This run uses the IHP SG13G2 PDK with a modified .lib file. The gates' delay, capacitance and power values were changed, so the results differ from those of the original IHP SG13G2. The other PDK files (.lef, .gds, wire RC) are unchanged.

`src/rtl/i2c_txn_arbiter_if.sv`:
```
// rtl/i2c_txn_arbiter_if.sv - requester/master handshake bundle for the I2C transaction arbiter
interface i2c_txn_arbiter_if;
    logic [1:0]  req;
    logic [1:0]  gnt;
    logic [1:0]  s_valid;
    logic [15:0] s_data;
    logic [1:0]  s_last;
    logic [1:0]  s_ready;
    logic        m_valid;
    logic [7:0]  m_data;
    logic        m_first;
    logic        m_last;
    logic        m_ready;
    logic        m_done;
    logic        m_abort;
    logic [1:0]  err;

    modport master (
        input  req, s_valid, s_data, s_last, m_ready, m_done,
        output gnt, s_ready, m_valid, m_data, m_first, m_last, m_abort, err
    );

    modport slave (
        output req, s_valid, s_data, s_last, m_ready, m_done,
        input  gnt, s_ready, m_valid, m_data, m_first, m_last, m_abort, err
    );
endinterface

```
`src/rtl/i2c_txn_arbiter.sv`:
```
// rtl/i2c_txn_arbiter.sv - two-requester round-robin arbiter with stall watchdog for one I2C byte master
module i2c_txn_arbiter #(
    parameter int TIMEOUT_CYCLES = 27000
) (
    input  logic               clk,
    input  logic               rst,
    i2c_txn_arbiter_if.master  bus
);
    localparam int TW = $clog2(TIMEOUT_CYCLES + 1);
    localparam logic [TW-1:0] TLIM = TW'(TIMEOUT_CYCLES);

    typedef enum logic [1:0] {IDLE, GRANT, DRAIN, ABORT} state_t;

    state_t        state, state_nx;
    logic [1:0]    gnt, gnt_nx;
    logic          last_srv, last_srv_nx;
    logic          first_pending, first_nx;
    logic [TW-1:0] timer, timer_nx, timer_inc;
    logic          abort_pulse, abort_nx;
    logic          g;
    logic          win;
    logic          accept;

    logic [1:0]    s_ready;
    logic          m_valid;
    logic [7:0]    m_data;
    logic          m_first;
    logic          m_last;

    assign g         = gnt[1];
    assign timer_inc = timer + TW'(1);

    always_ff @(posedge clk or posedge rst) begin
        if (rst) begin
            state         <= IDLE;
            gnt           <= 2'b00;
            last_srv      <= 1'b1;
            first_pending <= 1'b0;
            timer         <= '0;
            abort_pulse   <= 1'b0;
        end else begin
            state         <= state_nx;
            gnt           <= gnt_nx;
            last_srv      <= last_srv_nx;
            first_pending <= first_nx;
            timer         <= timer_nx;
            abort_pulse   <= abort_nx;
        end
    end

    always_comb begin
        state_nx    = state;
        gnt_nx      = gnt;
        last_srv_nx = last_srv;
        first_nx    = first_pending;
        timer_nx    = timer;
        abort_nx    = 1'b0;
        win         = 1'b0;
        accept      = 1'b0;
        s_ready     = 2'b00;
        m_valid     = 1'b0;
        m_data      = 8'h00;
        m_first     = 1'b0;
        m_last      = 1'b0;

        case (state)
            IDLE: begin
                if (bus.req != 2'b00) begin
                    // On a tie the requester that was not served last wins.
                    win      = (bus.req == 2'b11) ? ~last_srv : bus.req[1];
                    gnt_nx   = win ? 2'b10 : 2'b01;
                    first_nx = 1'b1;
                    timer_nx = '0;
                    state_nx = GRANT;
                end
            end
            GRANT: begin
                m_valid    = bus.s_valid[g];
                m_data     = g ? bus.s_data[15:8] : bus.s_data[7:0];
                m_last     = bus.s_last[g];
                s_ready    = g ? {bus.m_ready, 1'b0} : {1'b0, bus.m_ready};
                m_first    = first_pending & m_valid;
                accept     = bus.s_valid[g] & bus.m_ready;
                if (accept) begin
                    first_nx = 1'b0;
                    timer_nx = '0;
                    if (bus.s_last[g]) begin
                        state_nx = DRAIN;
                    end
                end else if (timer_inc == TLIM) begin
                    state_nx = ABORT;
                    abort_nx = 1'b1;
                end else begin
                    timer_nx = timer_inc;
                end
            end
            DRAIN, ABORT: begin
                if (bus.m_done) begin
                    gnt_nx      = 2'b00;
                    last_srv_nx = g;
                    state_nx    = IDLE;
                end
            end
            default: begin
                state_nx = IDLE;
                gnt_nx   = 2'b00;
            end
        endcase
    end

    assign bus.gnt     = gnt;
    assign bus.s_ready = s_ready;
    assign bus.m_valid = m_valid;
    assign bus.m_data  = m_data;
    assign bus.m_first = m_first;
    assign bus.m_last  = m_last;
    assign bus.m_abort = abort_pulse;
    assign bus.err     = abort_pulse ? gnt : 2'b00;
endmodule

```
`src/flat_wrapper.sv`:
```
// flat-port wrapper written by rule: the top's interface ports become plain ports
module i2c_txn_arbiter_flat 
#(
    parameter int TIMEOUT_CYCLES = 27000
)
  (clk, rst, bus_req, bus_s_valid, bus_s_data, bus_s_last, bus_m_ready, bus_m_done, bus_gnt, bus_s_ready, bus_m_valid, bus_m_data, bus_m_first, bus_m_last, bus_m_abort, bus_err);
  i2c_txn_arbiter_if bus_i ();
  input  logic clk;
  input  logic rst;
  input wire logic [$bits(bus_i.req)-1:0] bus_req;
  input wire logic [$bits(bus_i.s_valid)-1:0] bus_s_valid;
  input wire logic [$bits(bus_i.s_data)-1:0] bus_s_data;
  input wire logic [$bits(bus_i.s_last)-1:0] bus_s_last;
  input wire logic [$bits(bus_i.m_ready)-1:0] bus_m_ready;
  input wire logic [$bits(bus_i.m_done)-1:0] bus_m_done;
  output wire logic [$bits(bus_i.gnt)-1:0] bus_gnt;
  output wire logic [$bits(bus_i.s_ready)-1:0] bus_s_ready;
  output wire logic [$bits(bus_i.m_valid)-1:0] bus_m_valid;
  output wire logic [$bits(bus_i.m_data)-1:0] bus_m_data;
  output wire logic [$bits(bus_i.m_first)-1:0] bus_m_first;
  output wire logic [$bits(bus_i.m_last)-1:0] bus_m_last;
  output wire logic [$bits(bus_i.m_abort)-1:0] bus_m_abort;
  output wire logic [$bits(bus_i.err)-1:0] bus_err;
  assign bus_i.req = bus_req;
  assign bus_i.s_valid = bus_s_valid;
  assign bus_i.s_data = bus_s_data;
  assign bus_i.s_last = bus_s_last;
  assign bus_i.m_ready = bus_m_ready;
  assign bus_i.m_done = bus_m_done;
  assign bus_gnt = bus_i.gnt;
  assign bus_s_ready = bus_i.s_ready;
  assign bus_m_valid = bus_i.m_valid;
  assign bus_m_data = bus_i.m_data;
  assign bus_m_first = bus_i.m_first;
  assign bus_m_last = bus_i.m_last;
  assign bus_m_abort = bus_i.m_abort;
  assign bus_err = bus_i.err;
  i2c_txn_arbiter #(.TIMEOUT_CYCLES(TIMEOUT_CYCLES)) u_core (.clk(clk), .rst(rst), .bus(bus_i));
endmodule
```
`config.mk`:
```
export PLATFORM = ihp-sg13g2
export DESIGN_NAME = i2c_txn_arbiter_flat
export DESIGN_NICKNAME = d
export VERILOG_FILES = /design/src/rtl/i2c_txn_arbiter_if.sv /design/src/rtl/i2c_txn_arbiter.sv /design/src/flat_wrapper.sv
export SDC_FILE = /design/constraint.sdc
export NUM_CORES = 1
export LEC_CHECK = 0
export BUFFER_PORTS_ARGS = -buffer_cell sg13g2_buf_4
export CAP_MARGIN = 20
export CORE_MARGIN = 35
export CORE_UTILIZATION = 53
export CTS_CLUSTER_SIZE = 8
export DETAILED_ROUTE_END_ITERATION = 10
export GPL_TIMING_DRIVEN = 0
export LIB_FILES = /design/modified/sg13g2_stdcell_typ_1p20V_25C.lib
export PLACE_DENSITY = 0.81
export SLEW_MARGIN = 20
export SYNTH_ARGS = -nofsm -noshare
export SYNTH_HDL_FRONTEND = slang
export SYNTH_SLANG_ARGS = --single-unit
```
`constraint.sdc`:
```
create_clock -name clk -period 1.9 [get_ports clk]
set_input_delay 0.095 -clock clk [delete_from_list [all_inputs] [get_ports clk]]
set_output_delay 0.095 -clock clk [all_outputs]
set_load 0.005 [all_outputs]
```
`ihp-sg13g2_excerpts/config.mk`:
```
# From ihp-sg13g2/config.mk (excerpt)
# The design's config.mk overrides what is set with ?=.
export DONT_USE_CELLS += \
sg13g2_lgcp_1 \
sg13g2_sighold \
sg13g2_slgcp_1 \
sg13g2_dfrbp_2
export IO_PLACER_V ?= Metal2
export IO_PLACER_H ?= Metal3
export MIN_ROUTING_LAYER    ?= Metal2
export MAX_ROUTING_LAYER    ?= Metal5
```
`ihp-sg13g2_excerpts/tech.lef`:
```
# From ihp-sg13g2/lef/sg13g2_tech.lef (excerpt)
LAYER Metal2
  TYPE ROUTING ;
  DIRECTION VERTICAL ;
  PITCH 0.48 ;
  WIDTH 0.20 ;
END Metal2
LAYER Metal3
  TYPE ROUTING ;
  DIRECTION HORIZONTAL ;
  PITCH 0.42 ;
  WIDTH 0.20 ;
END Metal3
LAYER Metal4
  TYPE ROUTING ;
  DIRECTION VERTICAL ;
  PITCH 0.48 ;
  WIDTH 0.20 ;
END Metal4
LAYER Metal5
  TYPE ROUTING ;
  DIRECTION HORIZONTAL ;
  PITCH 0.42 ;
  WIDTH 0.20 ;
END Metal5
# From ihp-sg13g2/lef/sg13g2_stdcell.lef (excerpt)
SITE CoreSite
  CLASS CORE ;
  SIZE 0.48 BY 3.78 ;
END CoreSite
```
`ihp-sg13g2_excerpts/setRC.tcl`:
```
# From ihp-sg13g2/setRC.tcl (excerpt)
# kohm/um and pF/um, for estimates until the routed wires are extracted.
set_layer_rc -layer Metal2 -resistance 2.53519E-03 -capacitance 1.69121E-04
set_layer_rc -layer Metal3 -resistance 1.54329E-03 -capacitance 1.82832E-04
set_layer_rc -layer Metal4 -resistance 6.31424E-04 -capacitance 1.66454E-04
set_layer_rc -layer Metal5 -resistance 6.84051E-04 -capacitance 8.57431E-05
set_wire_rc -signal -resistance 2.07259E-03 -capacitance 1.73072E-04
set_wire_rc -clock -resistance 2.48603E-03 -capacitance 1.44812E-04
```
`ihp-sg13g2_excerpts/modified/cells.lib`:
```
/* modified .lib: these are not the original PDK's values */
/* Excerpt of the modified library that the flow read. Cells: for some kinds of gate, the type with
   the most instances after synthesis (run 1). Some cells of the worst setup path after layout (run
   1) are included. Delay tables are given for some arcs of that path, cut to the rows and columns
   near its slews and loads. Of an arc's conditions, only those that set its delay on the path are
   kept. The other tables are samples, cut to their first index points. Other cells, attributes and
   tables are omitted. */
/* /design/modified/sg13g2_stdcell_typ_1p20V_25C.lib (modified) */
library (sg13g2_stdcell_typ_1p20V_25C) {
  delay_model : table_lookup;
  capacitive_load_unit (1,pf);
  leakage_power_unit : "1pW";
  time_unit : "1ns";
  voltage_unit : "1V";
  input_threshold_pct_fall : 50;
  input_threshold_pct_rise : 50;
  nom_voltage : 1.2;
  output_threshold_pct_fall : 50;
  output_threshold_pct_rise : 50;
  slew_lower_threshold_pct_fall : 20;
  slew_lower_threshold_pct_rise : 20;
  slew_upper_threshold_pct_fall : 80;
  slew_upper_threshold_pct_rise : 80;
  power_lut_template (POWER_7x7ds1) {
    variable_1 : input_transition_time;
    variable_2 : total_output_net_capacitance;
  }
  lu_table_template (TIMING_DELAY_7x7ds1) {
    variable_1 : input_net_transition;
    variable_2 : total_output_net_capacitance;
  }
  power_lut_template (passive_POWER_7x1ds1) {
    variable_1 : input_transition_time;
  }
  cell (sg13g2_a21oi_1) {
    area : 9.072;
    cell_leakage_power : 130.504;
    pin (Y) {
      direction : "output";
      function : "!((A1*A2)+B1)";
    }
    pin (A1) {
      direction : "input";
      capacitance : 0.00271253;
    }
    pin (A2) {
      direction : "input";
      capacitance : 0.00274454;
    }
    pin (B1) {
      direction : "input";
      capacitance : 0.00259046;
    }
  }
  cell (sg13g2_a221oi_1) {
    area : 14.5152;
    pin (Y) {
      direction : "output";
      function : "!((A1*A2)+(B1*B2)+C1)";
      timing () {
        related_pin : "B2";
        timing_sense : negative_unate;
        timing_type : combinational;
        when : "(A1 * !A2 * B1 * !C1)";
        cell_rise (TIMING_DELAY_7x7ds1) {
          index_1 ("0.0966, 0.174, 0.3294");
          index_2 ("0.001, 0.0234, 0.039");
          values ( \
            "0.211214, 0.523265, 0.736523", \
            "0.244108, 0.564729, 0.778246", \
            "0.294591, 0.644783, 0.862219" \
          );
        }
      }
    }
    pin (A1) {
      direction : "input";
      capacitance : 0.0026699;
    }
    pin (A2) {
      direction : "input";
      capacitance : 0.00270222;
    }
    pin (B1) {
      direction : "input";
      capacitance : 0.00263208;
    }
    pin (B2) {
      direction : "input";
      capacitance : 0.00271853;
    }
    pin (C1) {
      direction : "input";
      capacitance : 0.00257031;
    }
  }
  cell (sg13g2_and2_1) {
    area : 9.072;
    cell_leakage_power : 221.552;
    pin (X) {
      direction : "output";
      function : "(A*B)";
    }
    pin (A) {
      direction : "input";
      capacitance : 0.00330533;
    }
    pin (B) {
      direction : "input";
      capacitance : 0.00329696;
    }
  }
  cell (sg13g2_and4_1) {
    area : 14.5152;
    pin (X) {
      direction : "output";
      function : "(A*B*C*D)";
      timing () {
        related_pin : "A";
        timing_sense : positive_unate;
        timing_type : combinational;
        cell_rise (TIMING_DELAY_7x7ds1) {
          index_1 ("0.0966, 0.174");
          index_2 ("0.0234, 0.039, 0.0648");
          values ( \
            "0.216042, 0.259255, 0.328171", \
            "0.24025, 0.283751, 0.352878" \
          );
        }
      }
    }
    pin (A) {
      direction : "input";
      capacitance : 0.0030807;
    }
    pin (B) {
      direction : "input";
      capacitance : 0.00324453;
    }
    pin (C) {
      direction : "input";
      capacitance : 0.00323855;
    }
    pin (D) {
      direction : "input";
      capacitance : 0.00324889;
    }
  }
  cell (sg13g2_buf_1) {
    area : 7.2576;
    cell_leakage_power : 143.412;
    pin (X) {
      direction : "output";
      function : "A";
      timing () {
        related_pin : "A";
        timing_sense : positive_unate;
        timing_type : combinational;
        cell_rise (TIMING_DELAY_7x7ds1) {
          index_1 ("0.0186, 0.0966");
          index_2 ("0.001, 0.0234");
          values ( \
            "0.0467188, 0.108396", \
            "0.0779958, 0.140274" \
          );
        }
      }
    }
    pin (A) {
      direction : "input";
      capacitance : 0.00205968;
    }
  }
  cell (sg13g2_dfrbpq_1) {
    area : 48.9888;
    cell_leakage_power : 1087.4;
    pin (Q) {
      direction : "output";
      function : "IQ";
      timing () {
        related_pin : "CLK";
        timing_sense : non_unate;
        timing_type : rising_edge;
        cell_rise (TIMING_DELAY_7x7ds1) {
          index_1 ("0.0186, 0.0966");
          index_2 ("0.0234, 0.039, 0.0648");
          values ( \
            "0.245927, 0.294008, 0.373784", \
            "0.288269, 0.336479, 0.415857" \
          );
        }
      }
    }
    pin (CLK) {
      direction : "input";
      capacitance : 0.00312974;
      internal_power () {
        rise_power (passive_POWER_7x1ds1) {
          index_1 ("0.0186, 0.0966, 0.174");
          values ( \
            "0.0101631, 0.00980766, 0.00983195" \
          );
        }
      }
    }
    pin (D) {
      direction : "input";
      capacitance : 0.00160417;
    }
    pin (RESET_B) {
      direction : "input";
      capacitance : 0.00574793;
    }
    ff (IQ,IQN) {
      clear : "RESET_B'";
      clocked_on : "CLK";
      next_state : "D";
    }
  }
  cell (sg13g2_inv_1) {
    area : 5.4432;
    cell_leakage_power : 88.8345;
    pin (Y) {
      direction : "output";
      function : "!(A)";
      timing () {
        related_pin : "A";
        timing_sense : negative_unate;
        timing_type : combinational;
        cell_rise (TIMING_DELAY_7x7ds1) {
          index_1 ("0.0186, 0.0966, 0.174");
          index_2 ("0.001, 0.0234");
          values ( \
            "0.0333148, 0.137533", \
            "0.0645301, 0.206354", \
            "0.0801241, 0.260869" \
          );
        }
      }
    }
    pin (A) {
      direction : "input";
      capacitance : 0.00289612;
    }
  }
  cell (sg13g2_mux2_1) {
    area : 18.144;
    cell_leakage_power : 571.506;
    pin (X) {
      direction : "output";
      function : "(!S*A0)+(S*A1)";
    }
    pin (A0) {
      direction : "input";
      capacitance : 0.00316983;
    }
    pin (A1) {
      direction : "input";
      capacitance : 0.00328846;
    }
    pin (S) {
      direction : "input";
      capacitance : 0.00575735;
    }
  }
  cell (sg13g2_mux2_2) {
    area : 19.9584;
    pin (X) {
      direction : "output";
      function : "(!S*A0)+(S*A1)";
      timing () {
        related_pin : "S";
        timing_sense : negative_unate;
        timing_type : combinational;
        when : "(A0 * !A1)";
        cell_fall (TIMING_DELAY_7x7ds1) {
          index_1 ("0.0186, 0.0966");
          index_2 ("0.001, 0.0468, 0.078");
          values ( \
            "0.270332, 0.403156, 0.467437", \
            "0.326706, 0.459955, 0.523905" \
          );
        }
      }
    }
    pin (A0) {
      direction : "input";
      capacitance : 0.00316017;
    }
    pin (A1) {
      direction : "input";
      capacitance : 0.00327781;
    }
    pin (S) {
      direction : "input";
      capacitance : 0.00574809;
    }
  }
  cell (sg13g2_nand2_1) {
    area : 7.2576;
    cell_leakage_power : 151.117;
    pin (Y) {
      direction : "output";
      function : "!(A*B)";
      internal_power () {
        related_pin : "B";
        rise_power (POWER_7x7ds1) {
          index_1 ("0.0186, 0.0966, 0.174");
          index_2 ("0.001, 0.0234, 0.039");
          values ( \
            "0.00262787, 0.00282663, 0.00279338", \
            "0.00242235, 0.00264324, 0.00265024", \
            "0.00257908, 0.00256016, 0.00261015" \
          );
        }
      }
    }
    pin (A) {
      direction : "input";
      capacitance : 0.00300137;
    }
    pin (B) {
      direction : "input";
      capacitance : 0.00309724;
    }
  }
  cell (sg13g2_nand3b_1) {
    area : 12.7008;
    pin (Y) {
      direction : "output";
      function : "!(!A_N*B*C)";
      timing () {
        related_pin : "A_N";
        timing_sense : positive_unate;
        timing_type : combinational;
        cell_fall (TIMING_DELAY_7x7ds1) {
          index_1 ("0.0186, 0.0966");
          index_2 ("0.001, 0.0234");
          values ( \
            "0.0708177, 0.199073", \
            "0.100169, 0.228442" \
          );
        }
      }
    }
    pin (A_N) {
      direction : "input";
      capacitance : 0.00231146;
    }
    pin (B) {
      direction : "input";
      capacitance : 0.00309201;
    }
    pin (C) {
      direction : "input";
      capacitance : 0.00310943;
    }
  }
  cell (sg13g2_nor2_1) {
    area : 7.2576;
    cell_leakage_power : 179.944;
    pin (Y) {
      direction : "output";
      function : "!(A+B)";
      timing () {
        related_pin : "A";
        timing_sense : negative_unate;
        timing_type : combinational;
        cell_rise (TIMING_DELAY_7x7ds1) {
          index_1 ("0.0186, 0.0966, 0.174");
          index_2 ("0.001, 0.0234, 0.039");
          values ( \
            "0.0406895, 0.167729, 0.254815", \
            "0.0636423, 0.197919, 0.285297", \
            "0.076114, 0.22426, 0.312753" \
          );
        }
      }
    }
    pin (A) {
      direction : "input";
      capacitance : 0.00301027;
    }
    pin (B) {
      direction : "input";
      capacitance : 0.00288987;
    }
  }
  cell (sg13g2_o21ai_1) {
    area : 9.072;
    cell_leakage_power : 177.296;
    pin (Y) {
      direction : "output";
      function : "!((A1+A2)*B1)";
      timing () {
        related_pin : "A1";
        timing_sense : negative_unate;
        timing_type : combinational;
        cell_rise (TIMING_DELAY_7x7ds1) {
          index_1 ("0.0186, 0.0966");
          index_2 ("0.001, 0.0234");
          values ( \
            "0.0915729, 0.306369", \
            "0.130627, 0.350764" \
          );
        }
      }
      internal_power () {
        related_pin : "B1";
        rise_power (POWER_7x7ds1) {
          index_1 ("0.0186, 0.0966, 0.174");
          index_2 ("0.001, 0.0234, 0.039");
          values ( \
            "0.00233029, 0.00303695, 0.00302646", \
            "0.00211926, 0.00271218, 0.0027658", \
            "0.00232328, 0.00251313, 0.00270076" \
          );
        }
      }
    }
    pin (A1) {
      direction : "input";
      capacitance : 0.0043493;
    }
    pin (A2) {
      direction : "input";
      capacitance : 0.00430937;
    }
    pin (B1) {
      direction : "input";
      capacitance : 0.00414042;
    }
  }
  cell (sg13g2_or3_1) {
    area : 12.7008;
    cell_leakage_power : 197.515;
    pin (X) {
      direction : "output";
      function : "(A+B+C)";
      timing () {
        related_pin : "A";
        timing_sense : positive_unate;
        timing_type : combinational;
        cell_rise (TIMING_DELAY_7x7ds1) {
          index_1 ("0.0186, 0.0966, 0.174");
          index_2 ("0.001, 0.0234");
          values ( \
            "0.110391, 0.226057", \
            "0.180306, 0.296646", \
            "0.227839, 0.346046" \
          );
        }
      }
    }
    pin (A) {
      direction : "input";
      capacitance : 0.0035541;
    }
    pin (B) {
      direction : "input";
      capacitance : 0.00346285;
    }
    pin (C) {
      direction : "input";
      capacitance : 0.00329222;
    }
  }
}
```
Results with the modified .lib:
Yosys cells after proc, flatten, opt, wreduce, memory -nomap -nowiden
Index checks and enable logic that the tools add are counted.
Operators by class
  equal/unequal tests: 11
  divide/modulo/power cells: 0
  shift-type cells: 0
  bitwise gates (word level): 3
  add/subtract/negate cells: 1
  reduce and logical (&&, ||, !) cells: 10
  magnitude comparators: 1
  mux-type cells: 32
  $mul: 0
Operator list (count)
  $mux W15: 3
  $pmux W15 S2: 1
  $mux W2: 10
  $mux W8: 2
  $add A15 B1 Y15 const B: 1
  $eq A15 B15 Y1 const B: 1
  $mux W1: 13
  $reduce_and A3 Y1: 3
  $eq A2 B2 Y1 const B: 3
  $ne A3 B2 Y1 const B: 2
  $pmux W2 S3: 1
  $reduce_bool A2 Y1: 3
  $ne A2 B1 Y1 const B: 2
  $pmux W2 S2: 1
  $reduce_and A4 Y1: 1
  $ne A3 B1 Y1 const B: 1
  $and A1 B1 Y1: 2
  $eq A2 B1 Y1 const B: 1
  $logic_not A2 Y1: 1
  $lt A1 B2 Y1 const B: 1
  $ne A2 B2 Y1 const B: 1
  $pmux W1 S2: 1
  $reduce_and A2 Y1: 1
  $reduce_or A2 Y1: 1
  $not A1 Y1: 1
Storage, ports and cells
  register bits after elaboration: 22
  word-level logic and storage cells: 64
  output and inout bits: 18
  memories kept: 0
  bits of input ports: 26
  bits in read-only memories: 0
  memory bits (writable): 0
  bits in latches: 0

Logic depth before layout (Yosys ltp)
Gate-level depths: netlist (run 1).
  depth in word-level cells: 5
  mapped depth: 8

Least setup slack after synthesis (run 1)
No wires, ideal clock.
  kind: reg2reg
  from: register u_core.timer[10]
  to: register u_core.timer[1]
  clock period less this slack: 1.493 ns
  setup time: 0.173 ns
  setup slack: 0.407 ns
  data arrival time: 1.320 ns
  cell stages (with the launch flop): 6
  data required time: 1.727 ns
  cells stage by stage: dfrbpq_1 > and4_1 > and4_2 > mux2_2 > nand3b_1 > a221oi_1
On the way
  cells in the longest elaborated chain, start to end: 4
RTL lines
  start, declared: line i2c_txn_arbiter.sv:18  | logic [TW-1:0] timer, timer_nx, timer_inc;
  start signal, assigned: line i2c_txn_arbiter.sv:46  | timer <= timer_nx;
  $add A15 B1 Y15: line i2c_txn_arbiter.sv:31  | assign timer_inc = timer + TW'(1);
  $eq A15 B15 Y1: line i2c_txn_arbiter.sv:90  | end else if (timer_inc == TLIM) begin
  $ne A3 B2 Y1 (no source line)
  $reduce_and A3 Y1 (no source line)
No other way between the ends.
A chain may end at the register's enable or synchronous reset.

Worst setup path after layout (run 1)
  from: register u_core.timer[0]
  to: register u_core.timer[1]
On the way
  cells in the longest elaborated chain, start to end: 4
RTL lines (line)
  $add A15 B1 Y15 *: i2c_txn_arbiter.sv:31
  $eq A15 B15 Y1 / $mux W15 (equally long branches): i2c_txn_arbiter.sv:90
  $ne A3 B2 Y1 (no source line) / $mux W15 (equally long branches)
  $reduce_and A3 Y1 (no source line) / $pmux W15 S2 (equally long branches)
Mark *: on every way between the ends. The rest lies on a longest branch, timed or not. The select of a mux whose other input is x is not followed.

Cells and area after synthesis (run 1), for the excerpt's cell types
Instances and area
  nand2_1: count 26, area of all instances 188.7 um^2
  dfrbpq_1: count 22, area of all instances 1077.8 um^2
  o21ai_1: count 22, area of all instances 199.6 um^2
  a21oi_1: count 20, area of all instances 181.4 um^2
  and2_1: count 11, area of all instances 99.8 um^2
  nor2_1: count 11, area of all instances 79.8 um^2
  inv_1: count 7, area of all instances 38.1 um^2
  buf_1: count 4, area of all instances 29.0 um^2
  mux2_1: count 3, area of all instances 54.4 um^2
  and4_1: count 3, area of all instances 43.5 um^2
  a221oi_1: count 2, area of all instances 29.0 um^2
  mux2_2: count 1, area of all instances 20.0 um^2
  nand3b_1: count 1, area of all instances 12.7 um^2
  or3_1: count 1, area of all instances 12.7 um^2
  other types (16): count 49, area of all instances 558.8 um^2
  all cells: count 183, area of all instances 2625.4 um^2

Worst setup path after layout (run 1), arc by arc
With extracted wires. A load is pins plus wire; the timer also models wire resistance, so a delay can differ from the table's value at that load.
Start of the path
  kind: reg2reg
  clock arrival at the launching flip-flop: 0.1748 ns
Arcs
  dfrbpq_1: timing arc CLK -> Q, edge in and out rise -> rise, input wire delay 0.0000 ns, input slew 0.0402 ns, output load 0.0283 pF, arc delay 0.2725 ns, arrival at the output 0.4474 ns
  and4_1: timing arc A -> X, edge in and out rise -> rise, input wire delay 0.0003 ns, input slew 0.1338 ns, output load 0.0260 pF, arc delay 0.2346 ns, arrival at the output 0.6823 ns
  and4_2: timing arc B -> X, edge in and out rise -> rise, input wire delay 0.0005 ns, input slew 0.1176 ns, output load 0.0319 pF, arc delay 0.2478 ns, arrival at the output 0.9306 ns
  mux2_2: timing arc S -> X, edge in and out rise -> fall, input wire delay 0.0004 ns, input slew 0.0948 ns, output load 0.0174 pF, arc delay 0.3731 ns, arrival at the output 1.3041 ns
  nand3b_1: timing arc A_N -> Y, edge in and out fall -> fall, input wire delay 0.0002 ns, input slew 0.0958 ns, output load 0.0099 pF, arc delay 0.1509 ns, arrival at the output 1.4552 ns
  a221oi_1: timing arc B2 -> Y, edge in and out fall -> rise, input wire delay 0.0002 ns, input slew 0.1158 ns, output load 0.0032 pF, arc delay 0.2503 ns, arrival at the output 1.7056 ns
At the end point
  data arrival time: 1.7057 ns
  data required time: 1.8960 ns
  setup slack: 0.1904 ns

Results with the modified .lib:
==> results by group, run 1 <==
Routing
  – Drt first pass iters: 4
  – Routed vias: 1512
  – Antenna-violating nets left: 0
  – Average vias per placed instance: 6.248
  – Routed wire length: 6766 µm
  – # DRC: 0
  – First DRT Iteration DRCs: 86
  – Avg WL per Cell: 27.96 µm

Clock tree
  – CTS tree: built
  – Clk Latency, worst-skew pair: 0.18 ns
  – H-tree depth: 2
  – Clk sinks: 22
  – Clk buf depth: 2
  – CTS clk-pin slew, worst paths: 0.04 ns
  – CTS Buf Count: 5
  – Post-CTS Hold Buffers: 0
  – Setup bufs post-CTS: 0
  – Root buffer selected by CTS: buf_4
  – # resized after CTS: 0

Timing
  – Tcrit/Tclk final: 89.98%
  – Endpoints failing setup: 0
  – Pins over their fanout limit: 0
  – Slew at the pin with the worst max-slew slack: 0.3142 ns
  – Max-slew headroom: 87.47%
  – RSZ-0062 raised after global routing: no
  – Final Skew: 0.008272 ns
  – Final worst slack: 0.1904 ns
  – Final min period: 1.710 ns
  – Hold Vio Cnt, Final: 0
  – Max Transition Viols Final: 0
  – Sum Neg Setup Slack: 0 ns
  – Max Clk Rate: 584.9 MHz

Setup path
  – R2r setup slk: 0.19 ns
  – WS Path Type: register to register
  – Levels on crit path: 5
  – Slowest-stage cell, CP: mux2_2
  – Max FO, Critical Path: 6
  – Startpoint of the worst register-to-register path: u_core.timer[0]
  – Crit-path max cell delay: 0.37 ns
  – Worst r2r dst: u_core.timer[1]
  – Worst EP arrival: 1.71 ns
  – CP Launch Type: register
  – Critical Path, Cell by Cell: and4_1 -> and4_2 -> mux2_2 -> nand3b_1 -> a221oi_1
  – Top delay family on crit path: simple AND/OR/NAND/NOR gates
  – FF-to-FF path depth: 5
  – Crit path buf inv count: 0
  – Critical path endpoint category: register
  – Critical path data required time: 1.90 ns

Min path
  – Hold path start: bus_req[0]
  – Hold Path Sink: u_core.bus.gnt[0]
  – Worst Hold Depth: 3
  – Worst Hold Class: input port to register

Floorplanning
  – Core area: 4503 µm²
  – I/O pins: 44
  – Die H: 140.4 µm
  – Well Taps: 0
  – Initial core utilization: 58.30%
  – Die area: 19710 µm²
  – # rows: 17
  – Die width: 140.4 µm

Yosys
  – Seq cells post-synth: 22
  – Most frequent cell after synthesis: nand2_1
  – Syn Inst Count: 183
  – Sequential fraction of the synthesis area: 41.05%
  – Yosys cell types: 30
  – Yosys warns: 1
  – Synth area leader: dfrbpq_1
  – Most frequent cells after synthesis: 26 x nand2_1, 22 x dfrbpq_1, 22 x o21ai_1
  – Syn_nets: 209
  – Main synth FF type: dfrbpq_1
  – Synth top area share: 41.05%
  – Syn avg cell area: 14.35 µm²
  – Area contributors post-synth: dfrbpq_1 41%, o21ai_1 7.6%, nand2_1 7.2%
  – Mapped Area: 2625 µm²

Pwr
  – PD cells: 556.8 nW/µm²
  – VDD IR-drop max: 0.006471 V
  – Leakage: 159.5 nW
  – Design Power: 0.001902 W

Layout
  – Cell area after layout: 3417 µm²
  – Ratio of cells with drive above 1 in the final layout: 24.79%
  – Reg area: 1078 µm²
  – Final #Nets: 268
  – Multi-input logic area: 1386 µm²
  – Area grow syn2layout: 30.13%
  – Filler cells: 210
  – ANT cells: 0

Place
  – Pre-CTS WS: 0.2186 ns
  – GPL Wtd Cong: 0.4610
  – Placed cell area: 3315 µm²
  – IO buf count: 43
  – Post-DP HPWL: 5688 µm

Job
  – Max Cap Viol: 0

Global routing
  – Gr usage total: 4.553%
  – Initial antenna violation count: 0
  – GRT overflow: 0
  – Vias in the first global route: 1416
  – Largest net degree at the start of global routing: 9
  – First-pass GRT wire length: 9907 µm

Status
  – Status: complete, no violations
==> power breakdown <==
part	internal, W	switching, W	total [W]
clock network	0.000198	0.000107	0.000305
logic	0.000506	0.000374	0.000880
registers	0.000673	0.0000448	0.000718
==> cell usage in the layout, fill, tap and decap left out, types with 4 or more instances in the layout <==
| cell type | count |
|---|---|
| a21oi_1 | 20 |
| nand4_1 | 5 |
| a21o_1 | 6 |
| nor2_1 | 11 |
| inv_1 | 7 |
| o21ai_1 | 22 |
| nor4_1 | 4 |
| buf_1 | 13 |
| nor3_1 | 7 |
| nand2_1 | 26 |
| nand3_1 | 5 |
| nand2b_1 | 7 |
| and2_1 | 11 |
| buf_4 | 51 |
| dfrbpq_1 | 22 |
==> tightest hold or removal path, delay by kind of cell <==
kind	cells	cell delay (ns)
AOI/OAI and AO/OA	1	0.07
buffers and inverters	1	0.06
and+or+nand+nor	1	0.04
==> cells by family (layout without fill, tap and decap cells) <==
kind of cell / after synthesis / in the layout / synth area share, %
AOI/OAI and AO/OA: 54 / 54 / 20.45
buffers and inverters: 16 / 75 / 6.151
DFF: 22 / 22 / 41.05
muxes: 4 / 4 / 2.834
and+or+nand+nor: 87 / 87 / 29.51
==> final cells by class <==
class                      instances  share of cell area (%)
multi-input combinational        145                   40.57
sequential                        22                   31.55
timing repair buffer              52                   20.18
buffer                             9                   3.611
clock buffer                       7                   2.974
inverter                           7                   1.115
==> worst max-delay path by stage <==
| stage | from | to | slack (ns) |
|---|---|---|---|
| after floorplan | u_core.timer[10] | u_core.timer[1] | 0.41 |
| after global placement | u_core.timer[3] | u_core.timer[1] | 0.25 |
| after detailed placement | u_core.timer[0] | u_core.timer[1] | 0.22 |
| after CTS | u_core.timer[0] | u_core.timer[1] | 0.20 |
| after global routing | u_core.timer[3] | u_core.timer[1] | 0.10 |
| final | u_core.timer[0] | u_core.timer[1] | 0.19 |
==> sequential cells by signal (all words and copies together) (netlist names) <==
signal                cells
u_core.bus.gnt            2
u_core.bus.m_abort        1
u_core.first_pending      1
u_core.last_srv           1
u_core.state              2
u_core.timer             15
==> routing by layer <==
metal   up-vias  routed length, µm  global-route usage, %
Metal1      781                  -                      -
Metal3       62               2187                  5.591
Metal5        -                  0                      0
Metal2      669               4161                  13.47
Metal4        0                417                      0
==> stage by stage <==
stage                     hold slack, ns  std cells  utilization, %
final                             0.1381        242           75.87
after global routing              0.1463        242           75.87
after CTS                         0.1301        242           75.87
after detailed placement          0.3194        235           73.61
after global placement            0.3026        226           72.16
after floorplan                   0.2258        183               -
(Power assumes the default switching activity.)
==> inputs of run 2 (changes only) <==
--- a/config.mk
+++ b/config.mk
@@ -14,6 +14,7 @@
 export GPL_TIMING_DRIVEN = 0
 export LIB_FILES = /design/modified/sg13g2_stdcell_typ_1p20V_25C.lib
 export PLACE_DENSITY = 0.81
+export RECOVER_POWER = 50
 export SLEW_MARGIN = 20
 export SYNTH_ARGS = -nofsm -noshare
 export SYNTH_HDL_FRONTEND = slang
Results with the modified .lib:
==> results by group, run 2 (synthesis results as in run 1) <==
Timing
  – Final Skew: 0.008105 ns
  – Tcrit/Tclk final: 90.04%
  – Final min period: 1.711 ns
  – Hold Vio Cnt, Final: 0
  – Slew at the pin with the worst max-slew slack: 0.3115 ns
  – Max Clk Rate: 584.5 MHz
  – Sum Neg Setup Slack: 0 ns
  – Max-slew headroom: 87.58%
  – Pins over their fanout limit: 0
  – RSZ-0062 raised after global routing: no
  – Max Transition Viols Final: 0
  – Endpoints failing setup: 0

Routing
  – Drt first pass iters: 4
  – Routed wire length: 6824 µm
  – Antenna-violating nets left: 0
  – Routed vias: 1520
  – # DRC: 0
  – First DRT Iteration DRCs: 91
  – Average vias per placed instance: 6.281
  – Avg WL per Cell: 28.20 µm

Setup path
  – Critical path endpoint category: register
  – Worst EP arrival: 1.71 ns
  – Crit path buf inv count: 0
  – CP Launch Type: register
  – Max FO, Critical Path: 6
  – Startpoint of the worst register-to-register path: u_core.timer[0]
  – Crit-path max cell delay: 0.37 ns
  – Critical path data required time: 1.90 ns
  – Slowest-stage cell, CP: mux2_2
  – Top delay family on crit path: simple AND/OR/NAND/NOR gates
  – Critical Path, Cell by Cell: and4_1 -> and4_2 -> mux2_2 -> nand3b_1 -> a221oi_1
  – WS Path Type: register to register
  – Crit. Startpoint: u_core.timer[0]

Pwr
  – VDD IR-drop max: 0.006479 V
  – PD cells: 555.1 nW/µm²
  – Leakage: 158.2 nW

Clock tree
  – Clk buf depth: 2
  – # resized after CTS: 0
  – Root buffer selected by CTS: buf_4
  – Setup bufs post-CTS: 0
  – Post-CTS Hold Buffers: 0
  – CTS tree: built
  – CTS Buf Count: 5
  – Clk Latency, worst-skew pair: 0.18 ns
  – CTS clk-pin slew, worst paths: 0.04 ns
  – Clk sinks: 22
  – H-tree depth: 2

Layout
  – Register with the most flip-flops: u_core.timer
  – Final #Nets: 268
  – Ratio of cells with drive above 1 in the final layout: 22.31%
  – Commonest non-fill, non-tap cells in the layout: 45 x buf_4, 26 x nand2_1, 22 x o21ai_1, 22 x dfrbpq_1, 20 x a21oi_1
  – Largest registers: u_core.timer: 15 flops, u_core.bus.gnt: 2 flops, u_core.state: 2 flops
  – ANT cells: 0
  – Non-filler instance count after layout: 242
  – Area grow syn2layout: 30.13%
  – Largest register FFs: 15
  – Commonest non-fill, non-tap cell in the layout: buf_4

Min path
  – Worst Hold Class: input port to register
  – Hold path start: bus_req[0]

Global routing
  – Vias in the first global route: 1416
  – GRT overflow: 0
  – Initial antenna violation count: 0
  – Largest net degree at the start of global routing: 9
  – First-pass GRT wire length: 9907 µm
  – Gr usage total: 4.553%

Place
  – GPL Wtd Cong: 0.4610
  – Cell total after placement: 235
  – Post-DP HPWL: 5688 µm
  – IO buf count: 43

Floorplanning
  – Well Taps: 0
  – Core area: 4503 µm²
  – Initial core utilization: 58.30%
  – # rows: 17
  – Die area: 19710 µm²
  – Die H: 140.4 µm
  – Die width: 140.4 µm
  – I/O pins: 44

Status
  – Status: complete, no violations

Job
  – Max Cap Viol: 0
## run 2: cell count changes in the layout (fill, tap and decap cells not counted)
cell,previous run,this run
buf_4,51,45
dlygate4sd2_1,0,6
## run 2: power breakdown
part | switching, W | internal [W]
sequential | 0.0000437 | 0.000673
clock | 0.000107 | 0.000198
combinational | 0.000377 | 0.000498
total | 0.000527 | 0.00137
## run 2: worst min-delay path, stage by stage
cell      delay [ns]
buf_4           0.06
nand2b_1        0.04
a22oi_1         0.07
## run 2: layout make-up
class	count	area (µm²)
multi-input cells	145	1386
clock buffers	7	101.6
fillers	210	1087
inverters	7	38.10
flip-flops and latches	22	1078
repair buffers	52	689.5
plain buffers	9	123.4
## run 2: metrics by stage
step	hold WS (ns)	setup WS (ns)	util, %	instance area (µm²)	total power (W)
2_1_floorplan	0.2258	0.4072	-	2625	0.001188
3_3_place_gp	0.3026	0.2539	72.16	3250	0.001551
3_5_place_dp	0.3194	0.2186	73.61	3315	0.001610
4_1_cts	0.1301	0.2007	75.87	3417	0.001918
5_1_grt	0.1463	0.1019	75.87	3417	0.001987
6_report	0.1391	0.1892	75.87	3417	0.001896
## run 2: worst paths after layout
path,to,slack (ns),cells after the start
min in group asynchronous,u_core.timer[10],0.55,3
min,u_core.bus.gnt[0],0.14,3
max in group asynchronous,u_core.timer[6],1.24,3
min reg2reg,u_core.last_srv,0.37,2
max reg2reg,u_core.timer[1],0.19,5
max,u_core.timer[1],0.19,5
## run 2: layer usage
| layer | vias up | track usage, % | wire length (µm) |
|---|---|---|---|
| Metal5 | - | 0 | 0 |
| Metal3 | 52 | 5.591 | 2204 |
| Metal4 | 0 | 0 | 236 |
| Metal1 | 779 | - | - |
| Metal2 | 689 | 13.47 | 4384 |
==> inputs of run 3 (changes only) <==
--- a/config.mk
+++ b/config.mk
@@ -8,12 +8,13 @@
 export BUFFER_PORTS_ARGS = -buffer_cell sg13g2_buf_4
 export CAP_MARGIN = 20
 export CORE_MARGIN = 35
-export CORE_UTILIZATION = 53
+export CORE_UTILIZATION = 55
+export CTS_BUF_LIST = sg13g2_buf_8
 export CTS_CLUSTER_SIZE = 8
 export DETAILED_ROUTE_END_ITERATION = 10
 export GPL_TIMING_DRIVEN = 0
 export LIB_FILES = /design/modified/sg13g2_stdcell_typ_1p20V_25C.lib
-export PLACE_DENSITY = 0.81
+export PLACE_DENSITY = 0.83
 export RECOVER_POWER = 50
 export SLEW_MARGIN = 20
 export SYNTH_ARGS = -nofsm -noshare
Results with the modified .lib:
==> results by group, run 3 (synthesis results as in run 1) <==
Status
  – Status: complete, no violations

Clock tree
  – Post-CTS Hold Buffers: 0
  – Clk Latency, worst-skew pair: 0.13 ns
  – Root buffer selected by CTS: buf_8
  – Clk buf depth: 2
  – CTS Buf Count: 5
  – H-tree depth: 2
  – CTS tree: built
  – Clk sinks: 22
  – CTS clk-pin slew, worst paths: 0.03 ns
  – # resized after CTS: 0
  – Setup bufs post-CTS: 0

Min path
  – Hold path start: bus_req[0]
  – Worst Hold Class: input port to register
  – Worst Hold Depth: 3
  – Hold Path Sink: u_core.bus.gnt[0]

Setup path
  – FF-to-FF path depth: 8
  – CP Launch Type: register
  – R2r setup slk: 0.20 ns
  – Critical path endpoint category: register
  – Max FO, Critical Path: 8
  – Critical path data required time: 1.89 ns
  – Worst EP arrival: 1.70 ns
  – Startpoint of the worst register-to-register path: u_core.bus.gnt[1]
  – WS Path Type: register to register
  – Worst r2r dst: u_core.timer[7]

Pwr
  – Leakage: 149.3 nW
  – VDD IR-drop max: 0.005561 V
  – PD cells: 587.0 nW/µm²
  – Design Power: 0.002026 W

Floorplanning
  – I/O pins: 44
  – # rows: 17
  – Initial core utilization: 59.52%
  – Die area: 19350 µm²
  – Core area: 4411 µm²
  – Die H: 139.1 µm
  – Well Taps: 0
  – Die width: 139.1 µm

Global routing
  – First-pass GRT wire length: 10300 µm
  – GRT overflow: 0
  – Largest net degree at the start of global routing: 9
  – Vias in the first global route: 1467
  – Initial antenna violation count: 0
  – Gr usage total: 4.734%

Timing
  – Hold Vio Cnt, Final: 0
  – Sum Neg Setup Slack: 0 ns
  – Slew at the pin with the worst max-slew slack: 0.3266 ns
  – Max Clk Rate: 587.9 MHz
  – Final min period: 1.701 ns
  – Tcrit/Tclk final: 89.53%
  – Final Skew: 0.002936 ns
  – Max Transition Viols Final: 0
  – Worst Hold Slack: 0.1701 ns
  – Max-slew headroom: 86.97%
  – Endpoints failing setup: 0
  – Pins over their fanout limit: 0
  – RSZ-0062 raised after global routing: no

Routing
  – Antenna-violating nets left: 0
  – Routed vias: 1587
  – Drt first pass iters: 4
  – Routed wire length: 6965 µm
  – First DRT Iteration DRCs: 97
  – Avg WL per Cell: 28.66 µm
  – # DRC: 0
  – Average vias per placed instance: 6.531

Layout
  – Largest register FFs: 15
  – Register with the most flip-flops: u_core.timer
  – Multi-input logic area: 1386 µm²
  – Ratio of cells with drive above 1 in the final layout: 20.99%
  – Filler cells: 185
  – Area grow syn2layout: 31.44%
  – Commonest non-fill, non-tap cell in the layout: buf_4
  – Non-filler instance count after layout: 243
  – Commonest non-fill, non-tap cells in the layout: 37 x buf_4, 26 x nand2_1, 22 x o21ai_1, 22 x dfrbpq_1, 20 x a21oi_1
  – Final Util: 78.24%
  – Reg area: 1078 µm²
  – Largest registers: u_core.timer: 15 flops, u_core.bus.gnt: 2 flops, u_core.state: 2 flops
  – Final #Nets: 269
  – ANT cells: 0

Place
  – Cell total after placement: 236
  – IO buf count: 43
  – Post-DP HPWL: 5818 µm
  – GPL Wtd Cong: 0.6168

Job
  – Max Cap Viol: 0
-- run 3: metal layers --
metal	wire length, µm	vias up	GRT usage (%)
Metal3	3368	55	8.017
Metal4	250	0	0.1361
Metal2	3346	748	11.09
Metal1	-	784	-
Metal5	0	-	0
-- run 3: worst max path at each step --
stage / slack, ns / depth (start not counted) / to / from
2_1_floorplan: 0.41 / 5 / u_core.timer[1] / u_core.timer[10]
3_3_place_gp: 0.25 / 5 / u_core.timer[1] / u_core.timer[3]
3_5_place_dp: 0.22 / 8 / u_core.timer[7] / u_core.bus.gnt[1]
4_1_cts: 0.19 / 8 / u_core.timer[7] / u_core.bus.gnt[1]
5_1_grt: 0.08 / 8 / u_core.timer[7] / u_core.bus.gnt[1]
6_report: 0.20 / 8 / u_core.timer[7] / u_core.bus.gnt[1]
-- run 3: power by group --
| group | switching, W | total, W | internal, W |
|---|---|---|---|
| Combinational | 0.000393 | 0.000892 | 0.000499 |
| Clock | 0.000128 | 0.000418 | 0.000290 |
| Sequential | 0.0000413 | 0.000716 | 0.000675 |
-- run 3: critical path: stages (launching register included) --
cell,delay [ns]
dfrbpq_1,0.21
buf_8,0.08
mux2_1,0.33
a21o_1,0.24
buf_4,0.10
buf_8,0.08
buf_1,0.14
o21ai_1,0.17
a21o_1,0.21
-- run 3: cell type report --
cell class                 count  share of cell area, %
timing repair buffer          53                  20.19
clock inverter                 2                 0.3155
buffer                         9                  3.575
inverter                       7                  1.104
multi-input combinational    145                  40.17
clock buffer                   5                  3.417
sequential                    22                  31.23
-- run 3: stage by stage --
step	instance area (µm²)	setup WS [ns]
3_3_place_gp	3250	0.2468
6_report	3451	0.1990
2_1_floorplan	2625	0.4072
3_5_place_dp	3322	0.2150
5_1_grt	3451	0.07640
4_1_cts	3451	0.1909
